[config.mk]
export PLATFORM = ihp-sg13g2
export DESIGN_NAME = sqrt_result_buffer
export DESIGN_NICKNAME = d
export VERILOG_FILES = /design/src/rtl/fpu_pkg.sv /design/src/rtl/rvdffe.sv /design/src/rtl/sqrt_result_buffer.sv
export SDC_FILE = /design/constraint.sdc
export NUM_CORES = 1
export LEC_CHECK = 0
export ABC_AREA = 1
export BUFFER_PORTS_ARGS = -buffer_cell sg13g2_buf_2
export CORE_MARGIN = 20
export CORE_UTILIZATION = 50
export DETAILED_ROUTE_END_ITERATION = 6
export GPL_ROUTABILITY_DRIVEN = 0
export PLACE_DENSITY_LB_ADDON = 0.08
export SLEW_MARGIN = 5
export SYNTH_ARGS = -nofsm -noshare
export SYNTH_HDL_FRONTEND = slang
export SYNTH_HIERARCHICAL = 1
export SYNTH_SLANG_ARGS = --single-unit
[constraint.sdc]
create_clock -name clk -period 1.6 [get_ports clk]
set_input_delay 0.08 -clock clk [delete_from_list [all_inputs] [get_ports clk]]
set_output_delay 0.08 -clock clk [all_outputs]
set_load 0.03 [all_outputs]
[src/rtl/fpu_pkg.sv]
// fpu_pkg: shared FPU exception-flag layout and the {data,exc} result entry.
package fpu_pkg;
   localparam int EXC_W = 5;
   localparam int NV    = 4;
   localparam int DZ    = 3;
   localparam int OF    = 2;
   localparam int UF    = 1;
   localparam int NX    = 0;
   localparam int RES_W = 32;
   typedef struct packed {
      logic [RES_W-1:0] data;
      logic [EXC_W-1:0] exc;
   } res_entry_t;
endpackage

[src/rtl/rvdffe.sv]
// rvdffe: enabled register cell with asynchronous active-low reset to zero.
module rvdffe #(
   parameter int WIDTH = 1
) (
   input  logic             clk,
   input  logic             rst_l,
   input  logic             i_en,
   input  logic [WIDTH-1:0] i_din,
   output logic [WIDTH-1:0] o_dout
);
   always_ff @(posedge clk or negedge rst_l)
      if (!rst_l) o_dout <= '0;
      else if (i_en) o_dout <= i_din;
endmodule

[src/rtl/sqrt_result_buffer.sv]
// sqrt_result_buffer: result FIFO behind the sqrt unit with in-flight credit tracking.
// Define SQRT_RESBUF_FFLAGS_EN to accumulate sticky exception flags into fflags.
module sqrt_result_buffer
   import fpu_pkg::*;
#(
   parameter int exp_width  = 8,
   parameter int mant_width = 24,
   parameter int DEPTH      = 4
) (
   input  logic                          clk,
   input  logic                          rst_l,
   input  logic                          issue,
   input  logic                          cancel,
   input  logic                          res_valid,
   input  logic [exp_width+mant_width-1:0] res_data,
   input  logic [EXC_W-1:0]              res_exc,
   output logic                          issue_allow,
   output logic                          out_valid,
   input  logic                          out_ready,
   output logic [exp_width+mant_width-1:0] out_data,
   output logic [EXC_W-1:0]              out_exc,
   output logic [$clog2(DEPTH):0]        count,
   output logic                          overflow,
   output logic [EXC_W-1:0]              fflags,
   input  logic                          fflags_clr
);
   localparam int DW = exp_width + mant_width;
   localparam int AW = $clog2(DEPTH);
   localparam int CW = AW + 1;
   logic [AW-1:0] r_wptr, r_rptr;
   logic [CW-1:0] r_count, r_inflight, w_count_nxt, w_inflight_nxt;
   logic          r_overflow, w_overflow_nxt;
   logic          w_full, w_pop, w_push, w_drop;
   res_entry_t    r_mem [DEPTH];
   res_entry_t    w_wr, w_head;
   always_comb begin
      w_full         = r_count == CW'(DEPTH);
      w_pop          = out_valid && out_ready;
      w_push         = res_valid && (!w_full || w_pop);
      w_drop         = res_valid && !w_push;
      w_count_nxt    = r_count + CW'(w_push) - CW'(w_pop);
      // A result with nothing in flight is still stored but must not underflow the credit count
      w_inflight_nxt = cancel ? '0
                     : r_inflight + CW'(issue) - CW'(res_valid && r_inflight != '0);
      w_overflow_nxt = (r_overflow && !fflags_clr) || w_drop;
      w_wr           = '{data: RES_W'(res_data), exc: res_exc};
      w_head         = r_mem[r_rptr];
   end
   for (genvar i = 0; i < DEPTH; i++) begin : g_ent
      rvdffe #(.WIDTH($bits(res_entry_t))) u_ent (
         .clk(clk), .rst_l(rst_l), .i_en(w_push && r_wptr == AW'(i)),
         .i_din(w_wr), .o_dout(r_mem[i]));
   end
   rvdffe #(.WIDTH(AW)) u_wptr (.clk(clk), .rst_l(rst_l), .i_en(w_push),
      .i_din(r_wptr + AW'(1)), .o_dout(r_wptr));
   rvdffe #(.WIDTH(AW)) u_rptr (.clk(clk), .rst_l(rst_l), .i_en(w_pop),
      .i_din(r_rptr + AW'(1)), .o_dout(r_rptr));
   rvdffe #(.WIDTH(CW)) u_count (.clk(clk), .rst_l(rst_l), .i_en(1'b1),
      .i_din(w_count_nxt), .o_dout(r_count));
   rvdffe #(.WIDTH(CW)) u_inflight (.clk(clk), .rst_l(rst_l), .i_en(1'b1),
      .i_din(w_inflight_nxt), .o_dout(r_inflight));
   rvdffe #(.WIDTH(1)) u_ovf (.clk(clk), .rst_l(rst_l), .i_en(1'b1),
      .i_din(w_overflow_nxt), .o_dout(r_overflow));
`ifdef SQRT_RESBUF_FFLAGS_EN
   logic [EXC_W-1:0] r_fflags;
   // Clear applies before same-cycle flags are merged, so new flags survive a clear
   rvdffe #(.WIDTH(EXC_W)) u_fflags (.clk(clk), .rst_l(rst_l), .i_en(1'b1),
      .i_din((fflags_clr ? '0 : r_fflags) | (w_push ? res_exc : '0)), .o_dout(r_fflags));
   assign fflags = r_fflags;
`else
   assign fflags = '0;
`endif
   assign issue_allow = ({1'b0, r_count} + {1'b0, r_inflight}) < (CW+1)'(DEPTH);
   assign out_valid   = r_count != '0;
   assign out_data    = out_valid ? DW'(w_head.data) : '0;
   assign out_exc     = out_valid ? w_head.exc : '0;
   assign count       = r_count;
   assign overflow    = r_overflow;
endmodule

* Yosys cells after proc, flatten, opt, wreduce, memory -nomap -nowiden *
Cells that the tools add are included.

storage, ports and cells
  bits in registers = 159
  bits in latches = 0
  RAM bits = 0
  bits in read-only memories = 0
  input bits = 44
  output and inout port bits = 48
  word-level logic and storage cells = 46
  memories kept = 0

cells by class
  add/subtract/negate cells = 7
  multipliers = 0
  div/mod/pow operators = 0
  $lt $le $gt $ge = 2
  eq/ne operators = 4
  shift-type cells = 0
  muxes and demuxes = 6
  bitwise gates (word level) = 1
  reduce and logical (&&, ||, !) cells = 17

operators with widths
  cell                                                                           count
  37-bit binary-select mux with 2-bit select                                     1
  37-bit two-way mux                                                             2
  32-bit two-way mux                                                             1
  1-bit logical AND                                                              9
  3-bit by 1-bit adder with 3-bit output                                         2
  3-bit nonzero test                                                             2
  3-bit by 1-bit subtractor with 3-bit output                                    2
  5-bit two-way mux                                                              1
  2-bit by 1-bit adder with 2-bit output (second input constant)                 2
  3-bit by 3-bit adder with 4-bit output                                         1
  2-bit == test (second input constant)                                          2
  4-bit by 3-bit less-than comparator with 1-bit output (second input constant)  1
  3-bit == test (second input constant)                                          1
  3-bit greater-or-equal comparator (second input constant)                      1
  1-bit logical NOT                                                              3
  3-bit two-way mux                                                              1
  2-bit inverter with 3-bit output                                               1
  2-bit by 1-bit == test with 1-bit output (second input constant)               1
  2-bit logical NOT                                                              1
  1-bit logical OR                                                               2

* Logic depth before layout (Yosys ltp) *
Gate-level depths: netlist of the first run.

  depth after elaboration = 7
  gate-level depth with buffers = 11
  mapped depth without buffers = 11

* Modules after synthesis *
The synthesis of the first run kept the hierarchy.

modules (own cells, without submodules)
  module                       instances  cells each  area each (um^2)  seq. area each (um^2)
  rvdffe (g_ent[0].u_ent ...)  4          156         2990.1            1812.6
  sqrt_result_buffer           1          356         3015.5            0.0
  rvdffe (u_count ...)         2          13          244.9             147.0
  rvdffe (u_rptr ...)          2          9           174.2             98.0
  rvdffe (u_ovf)               1          5           88.9              49.0

* Worst setup path before layout of the first run *
OpenSTA, ideal clock, no wires.

  path type = reg2reg
  from = reg u_count.o_dout[1]
  to = reg g_ent[0].u_ent.o_dout[4]
  setup time = 0.116 ns
  arrival = 1.414 ns
  slack = 0.071 ns
  cell stages (with the launch flop) = 9
  path buffers = 2
  clock period less this slack = 1.529 ns
  cells stage by stage = dfrbpq_1 > nor2_2 > a21oi_1 > inv_1 > nor3_1 > buf_16 > buf_16 > nand2_2 > nand2_1

on the way
  word-level cells in the longest chain between the ends = 5
  elaborated cells on any way between the ends = 7
  those cells by class = 1 x eq/ne; 6 x reduce/logical

ends and longest elaborated chain
  what                                                           RTL line                                            RTL
  start, declared                                                rvdffe.sv:9                                         output logic [WIDTH-1:0] o_dout
  start signal, assigned                                         rvdffe.sv:13                                        else if (i_en) o_dout <= i_din;
  3-bit == test / 3-bit nonzero test (equally long branches)     sqrt_result_buffer.sv:37, sqrt_result_buffer.sv:74
  1-bit logical NOT / 1-bit logical AND (equally long branches)  sqrt_result_buffer.sv:39, sqrt_result_buffer.sv:38
  1-bit logical OR *                                             sqrt_result_buffer.sv:39                            w_push = res_valid && (!w_full || w_pop);
  1-bit logical AND *                                            sqrt_result_buffer.sv:39
  named net w_push                                               sqrt_result_buffer.sv:33                            logic w_full, w_pop, w_push, w_drop;
  1-bit logical AND *                                            sqrt_result_buffer.sv:51                            .clk(clk), .rst_l(rst_l), .i_en(w_push && r_wptr == AW'(i)),
  end signal, assigned                                           rvdffe.sv:13
  end, declared                                                  rvdffe.sv:9

The timed path passes the listed nets; every way through them passes the cells marked *.
A chain may end at the register's enable or synchronous reset.

* Worst setup path in the final report of the first run *
  from = reg u_rptr.o_dout[0]
  to = out out_data[14]

on the way
  word-level cells in the longest chain between the ends = 5

ends and longest elaborated chain
  what                                                    RTL line                  RTL
  start, declared                                         rvdffe.sv:9
  start signal, assigned                                  rvdffe.sv:13
  2-bit inverter with 3-bit output (not written as such)  sqrt_result_buffer.sv:47  w_head = r_mem[r_rptr];
  37-bit binary-select mux with 2-bit select              sqrt_result_buffer.sv:47
  37-bit two-way mux (not written as such) (2 in a row)   sqrt_result_buffer.sv:47
  32-bit two-way mux                                      sqrt_result_buffer.sv:75  assign out_data = out_valid ? DW'(w_head.data) : '0;
  end, declared                                           sqrt_result_buffer.sv:20  output logic [exp_width+mant_width-1:0] out_data,

No other way between the ends. The select of a mux whose other input is x is not followed.

==> impl_metrics.csv, run 1 <==
group,metric,value,unit
status,outcome,"finished with violations",
status,violations,"fanout limit",
cts,clkSinkCount,159,
global_routing,grt_usage,8.692,%
yosys,netlist.top_cell.by_area,"sg13g2_dfrbpq_1",
critical_path,worstSetupStartpointType,"flip-flop",
global_routing,grt.overflow.total,0,
layout,n_diodes,0,
die,floorplan.initialDensity,51.36,%
yosys,synthTopCellsByArea,"sg13g2_dfrbpq_1 (49%), sg13g2_nand2_1 (15%), sg13g2_nand2_2 (10%)",
drt,metal3_wirelength,14.88,mm
drt,dr_wl_metal4,464,um
die,die_area,47670,um2
timing,layout_skew,0.004468,ns
timing,max_slew.worst_pin.slew,0.3099,ns
yosys,ys_seq_area_share,48.98,%
layout,final-instance-count-excl-fill,1289,
critical_path,crit_path_max_delay_family,"buffers and inverters",
worst_hold_path,hold_depth,5,
critical_path,crit_slowest_cell,"sg13g2_dfrbpq_1",
timing,period_needed,1.471,ns
critical_path,cp_cell_sequence,"inv_1 > buf_8 > buf_8 > buf_1 > a21oi_1 > o21ai_1 > a21oi_1 > buf_2",
global_routing,grt_first_pass_wirelength,48.33,mm
yosys,area_fraction_in_compound_gates_after_synthesis,6.800,%
critical_path,endpoint_of_the_most_critical_register_to_register_path,"g_ent[0].u_ent/o_dout[3]",
drt,num_vias,7075,
yosys,synth_cell_types,25,
placement,preCtsSetupSlack,0.2092,ns
critical_path,worst-endpoint-required,1.52,ns
timing,report.final.slew_viol_count,0,
drt,drtPass1Iterations,5,
timing,holdWs,0.02469,ns
die,floorplan.die.width,218.3,um
drt,routed_via_density,5.489,
yosys,post_synth_xor_area_fraction,0.6389,%
timing,timing.setup.tns,0,ns
global_routing,grt_antenna_before_repair,0,
job,cap_viol_max_count,0,
die,tap-cell-count,0,
cts,clk_pin_slew_worst_paths,0.03,ns
worst_hold_path,hp-start,"res_valid",
placement,place.detailed.hpwl,23.12,mm
yosys,post_synth_and_or_nand_nor_area_fraction,33.29,%
yosys,synth_cells,1029,
timing,timing.final.hold_violations,0,
yosys,mux_cell_area_share_after_synthesis,0,%
yosys,synth.top_cells.by_count,"sg13g2_nand2_1 (338), sg13g2_dfrbpq_1 (159), sg13g2_nand2_2 (148)",
yosys,yosysWarnings,12,
die,boundaryPins,92,
drt,route.detailed.drc,0,
die,die_height,218.3,um
drt,route.detailed.wl_per_inst,23.91,um
drt,ant_nets,0,
drt,route.layer.metal2.wl,15.48,mm
global_routing,grt_max_degree,17,
yosys,synthesis.area,15900,um2
die,placeableCoreArea,30960,um2
layout,layout-drive-gt1-share,25.99,%
timing,final_min_period_over_clock_period,91.94,%
critical_path,timing.critical_path.slowest_cell_delay,0.20,ns
cts,clockBufferDepth,3,
critical_path,timing.reg2reg.worst_path_depth,10,
yosys,post-synth-top-count-cell,"sg13g2_nand2_1",
critical_path,rrSetupSlack,0.21,ns
yosys,syn_avg_cell_area,15.46,um2
global_routing,first_global_vias,7499,
cts,tritoncts_clock_tree,"done",
critical_path,critical_path_buf_inv_count,5,
yosys,dominantRegCellSynth,"sg13g2_dfrbpq_1",
drt,detail_route.iter0.violations,299,
timing,layout_setup_ws,0.1289,ns
power,power,18.88,mW
critical_path,critical_path_class,"flip-flop to output port",
drt,wl,30.83,mm
power,vdd_ir_drop_max,19.89,mV
placement,place.port_buffers,86,
yosys,yosysTopAreaCellShare,48.98,%
critical_path,worstReg2RegStart,"u_count/o_dout[2]",
worst_hold_path,holdPathEnd,"u_ovf/o_dout",
timing,setup_viol,0,
cts,worst_skew_pair.late_latency,0.37,ns
cts,cts_root_buf,"sg13g2_buf_8",
critical_path,path_max_fanout,8,
critical_path,critPathCaptureType,"output port",
power,power_per_cell_area,1001,nW/um2
critical_path,timing.critical_path.arrival,1.39,ns
timing,maxClockFrequency,679.8,MHz
cts,cts.htree.levels,5,
layout,finish.net_count,1334,
worst_hold_path,hold_path.class,"primary input to flip-flop",
yosys,synth_comb_area_leader,"simple AND/OR/NAND/NOR gates",
layout,area.growth.synth_to_final,18.56,%
timing,max-slew-margin-rel,87.64,%
timing,max_fanout_violation_count,1,
yosys,ys_seq_elements,159,
placement,dpl.cell_count,1199,
die,num_rows,46,
power,static-leakage-power,878.0,nW
cts,cts_made_buffers,49,
worst max path at each step:
stage	to	from	depth (start not counted)
global route	out_data[14]	u_rptr/o_dout[0]	8
floorplan	g_ent[0].u_ent/o_dout[4]	u_count/o_dout[1]	8
global placement	g_ent[2].u_ent/o_dout[19]	u_count/o_dout[2]	10
detailed placement	g_ent[2].u_ent/o_dout[21]	u_count/o_dout[2]	10
CTS	out_data[19]	u_rptr/o_dout[1]	6
finish	out_data[14]	u_rptr/o_dout[0]	8
cell usage in the layout (no fill, tap or decap), drive strengths merged, types with 10 or more instances in the layout:
cell and count:
nand2 486, buf 266, dfrbpq 159, a21oi 78
nand2b 77, inv 62, nand3 41, dlygate4sd3 40
o21ai 39, tiehi 10
cell families (layout without fill, tap and decap cells):
group | Yosys count | after routing
buffers and inverters | 121 | 368
DFF | 159 | 159
other | 2 | 15
xor gates and xnor gates | 7 | 7
AOI/OAI and AO/OA | 118 | 118
and+or+nand+nor | 622 | 622
worst reg2reg max path, stage delays in order (launching register included):
cell and delay (ns):
sg13g2_dfrbpq_1 0.21, sg13g2_inv_2 0.06, sg13g2_nor2_1 0.05, sg13g2_a21oi_1 0.12
sg13g2_inv_1 0.11, sg13g2_nor3_1 0.13, sg13g2_buf_1 0.13, sg13g2_buf_1 0.24
sg13g2_buf_1 0.14, sg13g2_nand2_1 0.05, sg13g2_nand2_1 0.04
stage by stage:
stage                     util [%]  instance area, um2
final                        60.89               18860
after global routing         60.89               18860
after CTS                    60.81               18830
after detailed placement     53.81               16660
after global placement       53.81               16660
after floorplan                  -               16000
repair_timing:
action,CTS,global route
hold buffers,40,0
endpoints found under the setup margin,1,23
setup buffers,0,0
endpoints found under the hold margin,154,0
gates resized for setup,1,9
report_power, final:
part | internal [mW] | switching (mW) | total [mW]
Clock | 2.96 | 1.32 | 4.28
Combinational | 2.42 | 3.73 | 6.15
Sequential | 7.86 | 0.590 | 8.45
Total | 13.2 | 5.63 | 18.9
cell type report:
type                            count  area (um2)
Multi-Input combinational cell    747        6483
Fill cell                        1681       12110
Timing Repair Buffer              257        2582
Inverter                           61       382.8
Clock inverter                      1       5.443
Clock buffer                       49        1504
Sequential cell                   159        7789
Tie cell                           15       108.9
state kept, by name (all words and copies together) (netlist names):
name and count:
g_ent.u_ent/o_dout 148, u_count/o_dout 3, u_inflight/o_dout 3, u_rptr/o_dout 2, u_wptr/o_dout 2, u_ovf/o_dout 1
per-layer routing:
| layer | GRT usage [%] | up-vias | share of wire (%) |
|---|---|---|---|
| Metal5 | 0 | - | 0 |
| Metal4 | 0 | 0 | 1.5 |
| Metal3 | 15.19 | 78 | 48 |
| Metal2 | 20.06 | 3162 | 50 |
| Metal1 | - | 3835 | - |
Note: power is estimated with default switching activity, not from simulation.
==> run 2: changes to the inputs <==
==> constraint.sdc (replaced) <==
create_clock -name clk -period 1.3 [get_ports clk]
set_input_delay 0.065 -clock clk [delete_from_list [all_inputs] [get_ports clk]]
set_output_delay 0.065 -clock clk [all_outputs]
set_load 0.03 [all_outputs]
==> run 2 against run 1 <==
Against the previous run:
- the run still ends with fanout limit unresolved
- die area unchanged
- first-iteration DRC count down 19%
- power up 30%
- sequential cell count unchanged
- clock power up 23%
- global-route usage down 0.073 points
- sequential share of layout area down 2.1 points
- wire length up 0.76%
- register-to-register slack worse by 0.15 ns
- critical path depth unchanged
==> impl_metrics.csv, run 2 (synthesized netlist as in run 1, its figures left out) <==
group,metric,value,unit
critical_path,crit_slowest_cell,"sg13g2_dfrbpq_2",
critical_path,worst-endpoint-required,1.24,ns
layout,largest_register_ff_count,148,
worst_hold_path,holdPathEnd,"u_rptr/o_dout[0]",
drt,route.layer.metal2.wl,16.53,mm
layout,largest_register,"g_ent.u_ent/o_dout",
drt,wl,31.06,mm
placement,preCtsSetupSlack,0.05822,ns
timing,layout_skew,0.004870,ns
power,vdd_ir_drop_max,21.70,mV
die,die_height,218.3,um
die,boundaryPins,92,
critical_path,timing.critical_path.slowest_cell_delay,0.21,ns
critical_path,worstReg2RegStart,"u_count/o_dout[2]",
cts,clkSinkCount,159,
cts,cts_root_buf,"sg13g2_buf_8",
layout,layout_commonest_cell,"sg13g2_nand2_1",
drt,route.detailed.wl_per_inst,23.67,um
drt,dr_wl_metal4,368,um
critical_path,crit_top_cell,"sg13g2_buf_8",
cts,cts.htree.levels,5,
cts,tritoncts_clock_tree,"done",
critical_path,endpoint_of_the_most_critical_register_to_register_path,"g_ent[3].u_ent/o_dout[36]",
timing,maxClockFrequency,787.9,MHz
timing,timing.final.hold_violations,0,
layout,final-instance-count-excl-fill,1312,
die,floorplan.initialDensity,51.36,%
timing,report.final.slew_viol_count,0,
layout,layout-drive-gt1-share,31.55,%
timing,final_min_period_over_clock_period,97.63,%
die,tap-cell-count,0,
layout,most-common-layout-cells,"sg13g2_nand2_1 (337), sg13g2_dfrbpq_1 (156), sg13g2_nand2_2 (149)",
global_routing,grt_usage,8.619,%
die,floorplan.die.width,218.3,um
critical_path,path_max_fanout,8,
drt,routed_via_density,5.377,
worst_hold_path,hold_depth,5,
placement,dpl.cell_count,1208,
timing,max_slew.worst_pin.slew,0.2470,ns
timing,layout_setup_ws,0.03084,ns
drt,num_vias,7054,
critical_path,worstSetupStartpointType,"flip-flop",
critical_path,timing.critical_path.arrival,1.20,ns
drt,route.detailed.drc,0,
global_routing,grt_antenna_before_repair,0,
critical_path,cp_cell_sequence,"inv_4 > buf_8 > buf_8 > buf_8 > nand2b_1 > nand3_1 > a21oi_1 > buf_2",
drt,detail_route.iter0.violations,242,
timing,period_needed,1.269,ns
critical_path,critical_path_class,"flip-flop to output port",
global_routing,metal4_usage,0.05537,%
die,placeableCoreArea,30960,um2
power,static-leakage-power,847.1,nW
layout,reg_top3,"g_ent.u_ent/o_dout: 148 flops, u_count/o_dout: 3 flops, u_inflight/o_dout: 3 flops",
layout,n_diodes,0,
cts,clockBufferDepth,3,
cts,clk_pin_slew_worst_paths,0.03,ns
drt,ant_nets,0,
status,outcome,"finished with violations",
power,power_per_cell_area,1237,nW/um2
critical_path,timing.reg2reg.worst_path_depth,10,
status,violations,"fanout limit",
die,num_rows,46,
layout,area.growth.synth_to_final,24.86,%
global_routing,grt_max_degree,17,
critical_path,worstSetupPathDepth,8,
global_routing,grt_util_metal3,14.40,%
timing,timing.setup.tns,0,ns
die,die_area,47670,um2
timing,max_fanout_violation_count,1,
placement,place.port_buffers,86,
critical_path,rrSetupSlack,0.06,ns
global_routing,grt.overflow.total,0,
drt,metal3_wirelength,14.15,mm
critical_path,critPathCaptureType,"output port",
worst_hold_path,hold_path.class,"primary input to flip-flop",
critical_path,critical_path_buf_inv_count,5,
timing,max-slew-margin-rel,90.15,%
cts,cts_made_buffers,49,
layout,finish.net_count,1356,
critical_path,crit_path_max_delay_family,"buffers and inverters",
timing,rsz0062_at_grt,"true",
global_routing,gr-usage-metal2,20.69,%
cts,worst_skew_pair.late_latency,0.37,ns
placement,place.detailed.hpwl,23.06,mm
timing,setup_viol,0,
drt,drtPass1Iterations,4,
global_routing,top_usage_layer,"Metal2",
global_routing,first_global_vias,7453,
worst_hold_path,hp-start,"out_ready",
job,cap_viol_max_count,0,
global_routing,grt_first_pass_wirelength,48.17,mm
==> run 2: cell types whose count changed in the layout (fill, tap and decap cells not counted), sizes merged <==
cell         change
buf             +22
dlygate4sd3      +1
==> run 2: worst register-to-register path, delay by kind of cell, from the launching register on <==
| kind | cells | stage delay (ns) |
|---|---|---|
| DFF | 1 | 0.18 |
| buffers and inverters | 5 | 0.50 |
| AOI/OAI and AO/OA | 1 | 0.13 |
| and+or+nand+nor | 4 | 0.32 |
==> run 2: layer usage <==
| layer | share of wire (%) | up-vias |
|---|---|---|
| Metal3 | 46 | 63 |
| Metal5 | 0.016 | - |
| Metal1 | - | 3881 |
| Metal4 | 1.2 | 2 |
| Metal2 | 53 | 3108 |
==> run 2: layout make-up <==
| cell class | instances | area [um2] |
|---|---|---|
| clock buffers | 50 | 1511 |
| inverters | 61 | 408.2 |
| tie cells | 15 | 108.9 |
| flip-flops and latches | 159 | 7795 |
| multi-input cells | 747 | 6613 |
| repair buffers | 279 | 3415 |
| clock inverters | 1 | 5.443 |
| fillers | 1607 | 11110 |
==> run 2: timing repair <==
| item | CTS | global route |
|---|---|---|
| resized for setup | 63 | 62 |
| endpoints found under the setup margin | 37 | 138 |
| hold buffers | 41 | 0 |
| setup buffers | 1 | 11 |
| pin swaps | 7 | 24 |
| gates cloned | 0 | 0 |
| hold endpoints to repair | 154 | 0 |
==> run 2: power by group <==
part           total, mW  switching [mW]  internal (mW)
Combinational       8.87            4.88           3.99
Sequential          10.4           0.711           9.69
Clock               5.28            1.63           3.66
==> run 2: worst max-delay path by stage <==
stage                 startpoint                        end
6_report        u_rptr/o_dout[0]               out_data[23]
5_1_grt         u_rptr/o_dout[0]               out_data[23]
3_3_place_gp   u_count/o_dout[2]  g_ent[3].u_ent/o_dout[24]
3_5_place_dp   u_count/o_dout[2]  g_ent[0].u_ent/o_dout[18]
4_1_cts         u_rptr/o_dout[0]                out_data[2]
2_1_floorplan  u_count/o_dout[0]  g_ent[0].u_ent/o_dout[10]
==> run 2: stage by stage <==
| stage | hold slack [ns] | util, % | instance area (um2) | power [mW] |
|---|---|---|---|---|
| 2_1_floorplan | 0.1613 | - | 16030 | 15.80 |
| 3_3_place_gp | 0.2633 | 54.49 | 16870 | 17.95 |
| 3_5_place_dp | 0.2654 | 54.49 | 16870 | 18.05 |
| 4_1_cts | 0.03614 | 62.52 | 19360 | 23.98 |
| 5_1_grt | 0.04781 | 64.13 | 19860 | 25.91 |
| 6_report | 0.04563 | 64.13 | 19860 | 24.55 |
==> run 3: changes to the inputs <==
--- a/config.mk
+++ b/config.mk
@@ -11,6 +11,7 @@
 export CORE_UTILIZATION = 50
 export DETAILED_ROUTE_END_ITERATION = 6
 export GPL_ROUTABILITY_DRIVEN = 0
+export GPL_TIMING_DRIVEN = 0
 export PLACE_DENSITY_LB_ADDON = 0.08
 export SLEW_MARGIN = 5
 export SYNTH_ARGS = -nofsm -noshare
==> constraint.sdc (replaced) <==
create_clock -name clk -period 1.3 [get_ports clk]
set_input_delay 0.13 -clock clk [delete_from_list [all_inputs] [get_ports clk]]
set_output_delay 0.13 -clock clk [all_outputs]
set_load 0.03 [all_outputs]
==> run 3 against run 2 <==
Against the previous run:
- the flow finishes with violations (fanout limit, setup timing)
- worst setup slack worse by 0.20 ns
- sequential share of layout area down 3.3 points
- largest cell class unchanged
- hold slack better by 0.013 ns
- critical endpoint is now out_data[8]
- final cell count up 1.1%
- maximum frequency down 14%
- largest power group is now combinational logic
- wire length up 16%
- clock skew down 0.00079 ns
==> impl_metrics.csv, run 3 (synthesized netlist as in run 1, its figures left out) <==
group,metric,value,unit
critical_path,critPathCaptureType,"output port",
timing,max-slew-margin-rel,89.25,%
cts,clockBufferDepth,3,
drt,drtPass1Iterations,4,
drt,ant_nets,0,
timing,max_slew.worst_pin.slew,0.2694,ns
die,tap-cell-count,0,
drt,route.detailed.drc,0,
cts,cts_root_buf,"sg13g2_buf_8",
critical_path,worst-endpoint-required,1.17,ns
critical_path,timing.critical_path.arrival,1.34,ns
die,floorplan.initialDensity,51.36,%
global_routing,grt_max_degree,17,
timing,layout_setup_ws,-0.1695,ns
cts,clk_pin_slew_worst_paths,0.03,ns
placement,place.port_buffers,86,
layout,n_diodes,0,
drt,metal3_wirelength,15.83,mm
timing,layout_skew,0.004085,ns
drt,num_vias,7509,
placement,place.detailed.hpwl,26.26,mm
die,placeableCoreArea,30960,um2
power,power,26.92,mW
drt,wl,36.10,mm
cts,cts.htree.levels,5,
placement,preCtsSetupSlack,-0.7667,ns
global_routing,first_global_vias,7748,
layout,largest_register,"g_ent.u_ent/o_dout",
layout,largest_register_ff_count,148,
global_routing,grt_first_pass_wirelength,55.07,mm
layout,fill_cells,1421,
layout,finish.net_count,1370,
critical_path,path_max_fanout,8,
global_routing,grt_antenna_before_repair,0,
timing,rsz0062_at_grt,"true",
cts,tritoncts_clock_tree,"done",
timing,max_fanout_violation_count,1,
layout,layout-drive-gt1-share,35.44,%
power,vdd_ir_drop_max,20.51,mV
status,outcome,"finished with violations",
timing,final_min_period_over_clock_period,113.0,%
timing,report.final.slew_viol_count,0,
timing,holdWs,0.05820,ns
placement,dpl.cell_count,1217,
cts,worst_skew_pair.late_latency,0.37,ns
die,num_rows,46,
power,power_per_cell_area,1242,nW/um2
critical_path,critical_path_class,"flip-flop to output port",
layout,most-common-layout-cells,"sg13g2_nand2_1 (337), sg13g2_dfrbpq_1 (154), sg13g2_nand2_2 (149)",
timing,period_needed,1.469,ns
timing,maxClockFrequency,680.5,MHz
drt,routed_via_density,5.663,
die,die_height,218.3,um
global_routing,grt.overflow.total,0,
die,floorplan.die.width,218.3,um
power,static-leakage-power,804.5,nW
status,violations,"fanout limit, setup timing",
die,boundaryPins,92,
layout,layout_commonest_cell,"sg13g2_nand2_1",
cts,clkSinkCount,159,
timing,setup_viol,37,
layout,final-instance-count-excl-fill,1326,
layout,reg_top3,"g_ent.u_ent/o_dout: 148 flops, u_count/o_dout: 3 flops, u_inflight/o_dout: 3 flops",
timing,timing.final.hold_violations,0,
drt,route.layer.metal2.wl,18.98,mm
drt,dr_wl_metal4,1.240,mm
cts,cts_made_buffers,49,
global_routing,grt_usage,10.10,%
drt,route.detailed.wl_per_inst,27.22,um
timing,timing.setup.tns,-3.794,ns
critical_path,worstSetupStartpointType,"flip-flop",
worst_hold_path,hold_path.class,"primary input to flip-flop",
drt,detail_route.iter0.violations,281,
layout,area.growth.synth_to_final,36.32,%
die,die_area,47670,um2
job,cap_viol_max_count,0,
==> run 3: cell types whose count changed in the layout (fill, tap and decap cells not counted), sizes merged <==
cell and delta:
dlygate4sd3 -2, buf +16
==> run 3: final timing paths <==
| path | depth (start not counted) | startpoint | to | slack [ns] |
|---|---|---|---|---|
| min in group asynchronous | 3 | rst_l | g_ent[3].u_ent/o_dout[30] | 0.28 |
| setup reg to reg | 12 | u_count/o_dout[1] | u_count/o_dout[2] | 0.07 |
| hold / removal | 5 | res_valid | u_ovf/o_dout | 0.06 |
| setup / recovery | 9 | u_rptr/o_dout[0] | out_data[8] | -0.17 |
| hold reg to reg | 2 | g_ent[1].u_ent/o_dout[7] | g_ent[1].u_ent/o_dout[7] | 0.28 |
| max in group asynchronous | 5 | rst_l | u_count/o_dout[2] | 0.37 |
==> run 3: metrics by stage <==
step | area [um2] | util [%]
floorplan | 16030 | -
detailed placement | 17460 | 56.39
global route | 21680 | 70.01
CTS | 21270 | 68.70
finish | 21680 | 70.01
global placement | 16810 | 54.30
==> run 3: what timing repair did <==
action                                  in CTS  in global routing
cloned                                       0                  0
hold buffers                                39                  0
endpoints found under the hold margin      151                  0
gates resized for setup                    252                 56
endpoints found under the setup margin     177                152
setup buffers                               17                  2
pin swaps                                   47                 26
==> run 3: power by group <==
part | internal [mW] | total [mW] | switching, mW
Clock | 3.66 | 5.33 | 1.67
Sequential | 9.69 | 10.4 | 0.717
Combinational | 5.58 | 11.2 | 5.61
==> run 3: per-layer routing <==
layer	vias up	track usage, %	part of all wire (%)
Metal2	3413	24.85	53
Metal4	5	0.5075	3.4
Metal5	-	0	0.12
Metal3	169	16.06	44
Metal1	3922	-	-
==> run 3: area by class of cell <==
cell class | count | area, um2 | area share, %
flip-flops and latches | 159 | 7798 | 35.97
tie cells | 15 | 108.9 | 0.5022
repair buffers | 233 | 3607 | 16.64
clock inverters | 1 | 5.443 | 0.02511
inverters | 61 | 401.0 | 1.850
multi-input cells | 747 | 6699 | 30.90
clock buffers | 50 | 1511 | 6.972
plain buffers | 60 | 1548 | 7.139
==> run 3: worst max-delay path: stages (launching register included) <==
cell and delay [ns]:
sg13g2_dfrbpq_2 0.22, sg13g2_inv_4 0.04, sg13g2_buf_8 0.08, sg13g2_buf_16 0.08, sg13g2_buf_16 0.07, sg13g2_buf_16 0.07, sg13g2_nand2b_1 0.04, sg13g2_nand3_1 0.12
sg13g2_a21oi_2 0.13, sg13g2_buf_8 0.11
